`config.mk`:
```
export PLATFORM = asap7
export DESIGN_NAME = lcd_spi_write
export DESIGN_NICKNAME = d
export VERILOG_FILES = /design/src/rtl/lcd_pkg.sv /design/src/rtl/lcd_spi_clk_div.sv /design/src/rtl/lcd_spi_write.sv
export SDC_FILE = /design/constraint.sdc
export NUM_CORES = 1
export LEC_CHECK = 0
export ABC_AREA = 1
export BUFFER_PORTS_ARGS = -buffer_cell BUFx2_ASAP7_75t_R
export CORE_MARGIN = 1.2
export CORE_UTILIZATION = 54
export CORNER = TC
export CTS_BUF_LIST = BUFx4_ASAP7_75t_R BUFx8_ASAP7_75t_R
export DETAILED_ROUTE_END_ITERATION = 10
export GPL_ROUTABILITY_DRIVEN = 0
export PLACE_DENSITY = 0.78
export SLEW_MARGIN = 20
export SYNTH_ARGS = -nofsm -noshare
export SYNTH_HDL_FRONTEND = slang
export SYNTH_SLANG_ARGS = --single-unit
```
`constraint.sdc`:
```
# times in ps, capacitances in fF
create_clock -name sys_clk_50MHz -period 244 [get_ports sys_clk_50MHz]
set_input_delay 48.8 -clock sys_clk_50MHz [delete_from_list [all_inputs] [get_ports sys_clk_50MHz]]
set_output_delay 48.8 -clock sys_clk_50MHz [all_outputs]
set_load 2 [all_outputs]
```
`src/rtl/lcd_pkg.sv`:
```
// Shared types and constants for the LCD sequencer and its SPI write serializer.
package lcd_pkg;

    localparam int LCD_WORD_W = 9;

    localparam logic LCD_CMD  = 1'b0;
    localparam logic LCD_DATA = 1'b1;

    typedef enum logic [2:0] {
        ST_IDLE,
        ST_SETUP,
        ST_SHIFT,
        ST_DONE,
        ST_GAP
    } lcd_state_e;

endpackage

```
`src/rtl/lcd_spi_clk_div.sv`:
```
// Half-period tick generator for the LCD SPI clock; holds at zero while disabled.
module lcd_spi_clk_div #(
    parameter int CLK_DIV = 2
) (
    input  logic clk,
    input  logic rst_n,
    input  logic en,
    output logic tick
);

    localparam int               CNT_W    = $clog2(CLK_DIV) + 1;
    localparam logic [CNT_W-1:0] CNT_LAST = CNT_W'(CLK_DIV - 1);

    logic [CNT_W-1:0] cnt_q;
    logic [CNT_W-1:0] cnt_d;

    always_comb begin
        tick  = en && (cnt_q == CNT_LAST);
        cnt_d = cnt_q + CNT_W'(1);
        if (!en || tick) begin
            cnt_d = '0;
        end
    end

    always_ff @(posedge clk or negedge rst_n) begin
        if (!rst_n) begin
            cnt_q <= '0;
        end else begin
            cnt_q <= cnt_d;
        end
    end

endmodule

```
`src/rtl/lcd_spi_write.sv`:
```
// Serializes one 9-bit {dc, byte} word onto a 4-wire mode-0 SPI bus, MSB first.
// Define LCD_SPI_CS_BURST_EN to keep CS low across back-to-back words.
module lcd_spi_write
    import lcd_pkg::*;
#(
    parameter int CLK_DIV = 2,
    parameter int CS_GAP  = 2
) (
    input  logic                  sys_clk_50MHz,
    input  logic                  sys_rst_n,
    input  logic                  en_write,
    input  logic [LCD_WORD_W-1:0] data_in,
    output logic                  wr_done,
    output logic                  busy,
    output logic                  lcd_cs,
    output logic                  lcd_dc,
    output logic                  lcd_sck,
    output logic                  lcd_mosi
);

    localparam int               GAP_W    = $clog2(CS_GAP) + 1;
    localparam logic [GAP_W-1:0] GAP_LAST = GAP_W'(CS_GAP - 1);

    lcd_state_e       state_q, state_d;
    logic [7:0]       shift_q, shift_d;
    logic [2:0]       bit_cnt_q, bit_cnt_d;
    logic [GAP_W-1:0] gap_cnt_q, gap_cnt_d;
    logic             cs_q, cs_d;
    logic             dc_q, dc_d;
    logic             sck_q, sck_d;
    logic             mosi_q, mosi_d;
    logic             done_q, done_d;
    logic             busy_q, busy_d;
    logic             div_en;
    logic             div_tick;

    assign div_en = (state_q == ST_SETUP) || (state_q == ST_SHIFT);

    lcd_spi_clk_div #(
        .CLK_DIV (CLK_DIV)
    ) u_clk_div (
        .clk   (sys_clk_50MHz),
        .rst_n (sys_rst_n),
        .en    (div_en),
        .tick  (div_tick)
    );

    always_comb begin
        state_d   = state_q;
        shift_d   = shift_q;
        bit_cnt_d = bit_cnt_q;
        gap_cnt_d = gap_cnt_q;
        cs_d      = cs_q;
        dc_d      = dc_q;
        sck_d     = sck_q;
        mosi_d    = mosi_q;
        done_d    = 1'b0;
        busy_d    = busy_q;

        case (state_q)
            ST_IDLE: begin
                if (en_write) begin
                    state_d   = ST_SETUP;
                    shift_d   = data_in[7:0];
                    bit_cnt_d = 3'd0;
                    cs_d      = 1'b0;
                    dc_d      = data_in[8];
                    mosi_d    = data_in[7];
                    busy_d    = 1'b1;
                end else begin
                    cs_d = 1'b1;
                end
            end
            ST_SETUP: begin
                if (div_tick) begin
                    state_d = ST_SHIFT;
                    sck_d   = 1'b1;
                end
            end
            ST_SHIFT: begin
                if (div_tick) begin
                    if (sck_q) begin
                        // Falling edge: advance MOSI, but hold it after the last bit.
                        sck_d = 1'b0;
                        if (bit_cnt_q != 3'd7) begin
                            mosi_d  = shift_q[6];
                            shift_d = {shift_q[6:0], 1'b0};
                        end
                    end else if (bit_cnt_q == 3'd7) begin
                        state_d = ST_DONE;
                        done_d  = 1'b1;
`ifdef LCD_SPI_CS_BURST_EN
                        cs_d    = ~en_write;
`else
                        cs_d    = 1'b1;
`endif
                    end else begin
                        sck_d     = 1'b1;
                        bit_cnt_d = bit_cnt_q + 3'd1;
                    end
                end
            end
            ST_DONE: begin
                state_d   = ST_GAP;
                gap_cnt_d = '0;
            end
            ST_GAP: begin
                if (gap_cnt_q == GAP_LAST) begin
                    state_d = ST_IDLE;
                    busy_d  = 1'b0;
                end else begin
                    gap_cnt_d = gap_cnt_q + GAP_W'(1);
                end
            end
            default: begin
                state_d = ST_IDLE;
            end
        endcase
    end

    always_ff @(posedge sys_clk_50MHz or negedge sys_rst_n) begin
        if (!sys_rst_n) begin
            state_q   <= ST_IDLE;
            shift_q   <= '0;
            bit_cnt_q <= '0;
            gap_cnt_q <= '0;
            cs_q      <= 1'b1;
            dc_q      <= LCD_CMD;
            sck_q     <= 1'b0;
            mosi_q    <= 1'b0;
            done_q    <= 1'b0;
            busy_q    <= 1'b0;
        end else begin
            state_q   <= state_d;
            shift_q   <= shift_d;
            bit_cnt_q <= bit_cnt_d;
            gap_cnt_q <= gap_cnt_d;
            cs_q      <= cs_d;
            dc_q      <= dc_d;
            sck_q     <= sck_d;
            mosi_q    <= mosi_d;
            done_q    <= done_d;
            busy_q    <= busy_d;
        end
    end

    assign wr_done  = done_q;
    assign busy     = busy_q;
    assign lcd_cs   = cs_q;
    assign lcd_dc   = dc_q;
    assign lcd_sck  = sck_q;
    assign lcd_mosi = mosi_q;

endmodule

```
==> results of run 1 <==
==> area by class of cell <==
type                            count  share of cell area
Sequential cell                    23               0.337
Clock inverter                      1             0.00226
Tap cell                           44              0.0496
Tie cell                           23              0.0389
Clock buffer                        3              0.0118
Multi-Input combinational cell     96               0.394
Timing Repair Buffer               34               0.114
Inverter                           29              0.0519
==> stage by stage <==
stage	utilization	instances	power [mW]
floorplan	-	176	0.536
global placement	0.683	246	0.590
detailed placement	0.683	246	0.598
CTS	0.700	252	0.663
global route	0.707	253	0.701
finish	0.707	253	0.670
==> logic make-up after synthesis <==
group,count (synthesis)
compound gates,42
other cells,1
buf+inv,34
simple gates,54
flops,23
==> layer usage <==
metal  global-route usage  wire length, um  part of all wire
M2                  0.128              121              0.38
M3                  0.123              161              0.50
M4                 0.0141               24             0.075
M5                 0.0203               12             0.038
M6                      0                0                 0
M7                      0                0                 0
==> timing repair <==
item                                    in CTS  in global routing
setup buffers                                2                  1
gates resized for setup                      3                  4
cloned                                       0                  0
pin swaps                                    0                  0
endpoints found under the setup margin       3                  6
==> state kept, by name, indices dropped and copies added, names as in the netlist <==
register and count:
gap_cnt_q 2, lcd_sck 1, shift_q 7, u_clk_div.cnt_q 2, state_q 3, lcd_mosi 1, lcd_cs 1, bit_cnt_q 3
busy 1, lcd_dc 1, wr_done 1
==> synth_stat cells, types with 2 or more instances <==
cell / number / area [um^2]
AND2x2: 3 / 0.262
AO21x1: 13 / 1.14
AOI21x1: 2 / 0.233
BUFx6f: 2 / 0.292
DFFASRHQNx1: 23 / 8.72
INVx1: 27 / 1.18
NAND2x1: 16 / 1.40
NAND2x2: 2 / 0.292
NAND3x1: 3 / 0.481
NOR2x1: 20 / 1.75
NOR3x1: 2 / 0.321
OA21x2: 5 / 0.510
OAI21x1: 22 / 2.57
OR3x1: 3 / 0.262
==> path summary, 6_finish.rpt <==
path / start / end / slack [ps] / depth (start not counted)
min reg2reg: u_clk_div.cnt_q[1] / u_clk_div.cnt_q[1] / 66 / 2
max: state_q[0] / shift_q[5] / 6 / 7
min in group sys_clk_50MHz: data_in[8] / lcd_dc / 15 / 2
min: sys_rst_n / shift_q[5] / 5 / 1
max in group asynchronous: sys_rst_n / lcd_cs / 183 / 1
max reg2reg: state_q[0] / shift_q[5] / 6 / 7
==> power by group <==
part,internal [mW],total (mW),switching (mW),leakage (nW)
Clock,0.0235,0.0564,0.0329,0.409
Combinational,0.178,0.429,0.250,13.1
Sequential,0.159,0.185,0.0261,3.74
==> impl_results.md, run 1 <==
* Power per cell area at 25900 nW/um^2
* Diodes inserted at 0
* Compound-Gate Fraction of Synth Area at 0.213
* Vias/cell at 5.54
* Crit path max fanout at 10
* Clock buffer depth at 2
* Num CTS Buffers at 3
* Hold Slack at 5.12 ps
* Initial DRC count at 26
* Fill cells at 197
* Worst-skew pair later-pin latency at 53 ps
* Max_cap viols at 0
* Distinct cells, synth at 25
* Main combinational cell family by area after synthesis: simple AND/OR/NAND/NOR gates
* # rows at 22
* VDD IR max at 8090 uV
* Share of cells above drive strength 1 at 0.268
* Antenna viol nets, final at 0
* Worst slew margin at 0.678
* Critical path buffers and inverters at 2
* Minimum clock period at 238 ps
* Hold Buf Count CTS at 0
* XOR/XNOR Fraction of Synth Area at 0
* Worst endpoint data arrival time at 274 ps
* Syn Area/Cell at 0.136 um^2
* RSZ-0062 raised after global routing: true
* Starting Density at 0.572
* Sequential area share after synthesis at 0.417
* Area Overhead vs Synth at 23.6%
* Worst slew pin tran at 103 ps
* Post-Syn Area at 20.9 um^2
* Fmax at 4200 MHz
* Global Route Usage Sum at 0.0587
* Pins Over Slew Limit at 0
* Worst Setup Start Kind: flip-flop
* Register area at 8.72 um^2
* Clock sinks at 23
* # setup viols final at 0
* I/O pin count at 18
* Wire per inst at 1.26 um
* Vias in the first global route at 1426
* Largest net degree at the start of global routing at 24
* First-pass DRT Iterations at 2
* Period utilisation layout at 0.976
* # port buffers at 17
* Layout Nets at 222
* Root Buffer: BUFx4
* Worst setup EP type: flip-flop
* Most frequent cells in the layout: 27 x INVx1, 23 x DFFASRHQNx1, 23 x TIEHIx1
* Post-route cell area at 25.9 um^2
* CTS H-tree lvls at 1
* Final hold violations at 0
* Critical Path RT at 280 ps
* Status: finished clean
* Worst clock skew at 2.94 ps
* Cells after Synth at 154
* Leak Pwr at 17.3 nW
* Die width at 8.62 um
* Die height at 8.62 um
* Setup TNS at 0 ps
* Fin worst setup slack at 5.83 ps
* Register clock-pin slew on the reported worst setup and hold paths at 25 ps
* Cell class contributing the biggest share of worst-path delay: flip-flops
* Synth Register Bits at 23
* CP peak stage delay at 74 ps
* CTS tree: built
* Routed WL at 320 um
* Pre-CTS setup slack at -8.58 ps
* Synth Warn # at 1
* Multi-input gate area at 10.2 um^2
* Adder-Cell Fraction of Synth Area at 0
* Gr ovfl total at 0
* Die area at 74.3 um^2
* Via Count at 1401
* CP max stage cell: DFFASRHQNx1
* Crit-path most repeated cell: OAI21x1
* Ys async rst share at 1.00
* DP HPWL at 263 um
* Leading cell type in the layout, fill and taps excluded: INVx1
* Simple-gate portion of the synthesized area at 0.268
* First-pass GRT wire length at 588 um
* Crit path kind: flip-flop to flip-flop
* DRC violation count after routing at 0
* Post-synth top flop: DFFASRHQNx1
* Placement-stage cell area at 25.0 um^2
* Core area at 36.6 um^2
* CP cell instances: BUFx3 > NAND3x2 > NOR2x2 > OAI21x1 > BUFx6f > NAND2x1 > OAI21x1
* Tightest Hold Check Type: primary input to async pin
No activity file was read; power rests on OpenSTA's default activity.
==> run 2, diff against run 1 <==
BUFFER_PORTS_ARGS = unset   (was -buffer_cell BUFx2_ASAP7_75t_R)
CORE_UTILIZATION = 58   (was 54)
DONT_BUFFER_PORTS = 1   (was unset)
SKIP_LAST_GASP = 1   (was unset)
==> run 2 against run 1 <==
  * Cell area shrank 1.4%
  * Final cell count shrank 4.0%
  * Core utilization grew 5.0 points
  * Wire length grew 9.1%
  * Non-clock buffer count shrank 8
  * Critical path depth is the same
  * Critical endpoint is now shift_q[1]
  * Setup slack lost 4.9 ps
  * Worst hold slack gained 1.8 ps
  * Register-to-register slack lost 5 ps
  * Clock power grew 11%
==> impl_results.md, run 2 (synthesis results as in run 1) <==
* Worst endpoint data arrival time at 279 ps
* Die area at 70.6 um^2
* VDD IR max at 7340 uV
* Pins Over Slew Limit at 0
* Fin worst setup slack at 0.968 ps
* First-pass GRT wire length at 588 um
* RSZ-0062 raised after global routing: true
* Num CTS Buffers at 3
* Clock sinks at 23
* Worst slew margin at 0.685
* DP HPWL at 259 um
* CTS tree: built
* Clock buffer depth at 2
* Antenna viol nets, final at 0
* Routed WL at 349 um
* Initial DRC count at 17
* Area Overhead vs Synth at 22.0%
* Tightest Hold Check Type: primary input to async pin
* Fill cells at 176
* Vias/cell at 5.77
* # rows at 21
* Worst Setup Start Kind: flip-flop
* Starting Density at 0.621
* CTS H-tree lvls at 1
* Wire per inst at 1.44 um
* Final hold violations at 0
* Via Count at 1403
* Register clock-pin slew on the reported worst setup and hold paths at 25 ps
* # port buffers at 0
* Share of cells above drive strength 1 at 0.249
* Period utilisation layout at 0.996
* Leading cell type in the layout, fill and taps excluded: INVx1
* Power per cell area at 27300 nW/um^2
* Critical Path RT at 280 ps
* Fmax at 4110 MHz
* Pre-CTS setup slack at -6.69 ps
* Crit path kind: flip-flop to flip-flop
* Most frequent cells in the layout: 26 x INVx1, 23 x DFFASRHQNx1, 23 x TIEHIx1
* Vias in the first global route at 1398
* Largest net degree at the start of global routing at 24
* Reg2reg end: shift_q[1]
* Post-Layout Cell Count at 243
* First-pass DRT Iterations at 2
* Largest register FFs at 7
* Biggest register: shift_q
* Total power at 0.697 mW
* Diodes inserted at 0
* Post-Place Cells at 230
* Die width at 8.40 um
* Reg2Reg Setup Slack at 1 ps
* Crit path max fanout at 6
* R2r worst-path depth at 7
* Leak Pwr at 17.2 nW
* # setup viols final at 0
* Worst setup EP type: flip-flop
* Core area at 33.7 um^2
* Global Route Usage Sum at 0.0639
* Root Buffer: BUFx4
* Gr ovfl total at 0
* Worst clock skew at 2.49 ps
* Max_cap viols at 0
* Die height at 8.40 um
* Minimum clock period at 243 ps
* DRC violation count after routing at 0
* Worst slew pin tran at 101 ps
* Largest regs: shift_q: 7 flops, bit_cnt_q: 3 flops, state_q: 3 flops
* I/O pin count at 18
* Final core occ at 0.757
* Worst r2r src: state_q[0]
* Layout Nets at 214
* Status: finished clean
* Worst-skew pair later-pin latency at 52 ps
[run 2: through the flow]
step | TNS, ps | area (um^2) | hold slack (ps)
floorplan | -143 | 21.9 | 22.1
global placement | 0 | 24.0 | 25.7
detailed placement | -24.2 | 24.0 | 26.8
CTS | 0 | 24.8 | 8.86
global route | -27.2 | 25.5 | 9.77
finish | 0 | 25.5 | 6.95
[run 2: worst max-delay path by stage]
stage                           from         end  slack [ps]
after floorplan           state_q[1]  shift_q[1]         -32
after global placement    state_q[0]     lcd_sck         0.2
after detailed placement  state_q[0]     lcd_sck          -7
after CTS                 state_q[0]     lcd_sck           2
after global routing      state_q[0]     lcd_sck          -5
final                     state_q[0]  shift_q[1]           1
[run 2: cell type report]
| type | count | area (um^2) | share of cell area |
|---|---|---|---|
| Multi-Input combinational cell | 96 | 10.3 | 0.404 |
| Tie cell | 23 | 1.01 | 0.0395 |
| Tap cell | 42 | 1.22 | 0.0480 |
| Sequential cell | 23 | 8.72 | 0.342 |
| Inverter | 29 | 1.36 | 0.0532 |
| Clock buffer | 4 | 0.408 | 0.0160 |
| Timing Repair Buffer | 26 | 2.49 | 0.0978 |
[run 2: timing repair]
| action | in CTS | in global routing |
|---|---|---|
| setup buffers | 1 | 4 |
| resized for setup | 1 | 7 |
| gates cloned | 0 | 1 |
| endpoints found under the hold margin | 25 | 0 |
| pin swaps | 0 | 3 |
| endpoints found under the setup margin | 8 | 14 |
| hold buffers | 3 | 0 |
[run 2: where the power goes]
part	total [mW]	switching, mW	internal, mW
Combinational	0.445	0.256	0.189
Sequential	0.189	0.0297	0.159
Clock	0.0625	0.0329	0.0296
[run 2: layer usage]
metal	part of all wire	vias up	track usage	wire length [um]
M6	0	0	0	0
M2	0.37	773	0.134	129
M4	0.066	12	0.0173	23
M1	-	551	-	-
M7	0	-	0	0
M3	0.52	67	0.140	183
M5	0.034	0	0.0193	12
[run 2: critical path: stages, from the launching register on]
cell	delay, ps
DFFASRHQNx1	76
BUFx3	30
AND2x4	20
AND3x4	24
OAI21x1	25
BUFx6f	31
NAND2x2	10
OAI21x1	8
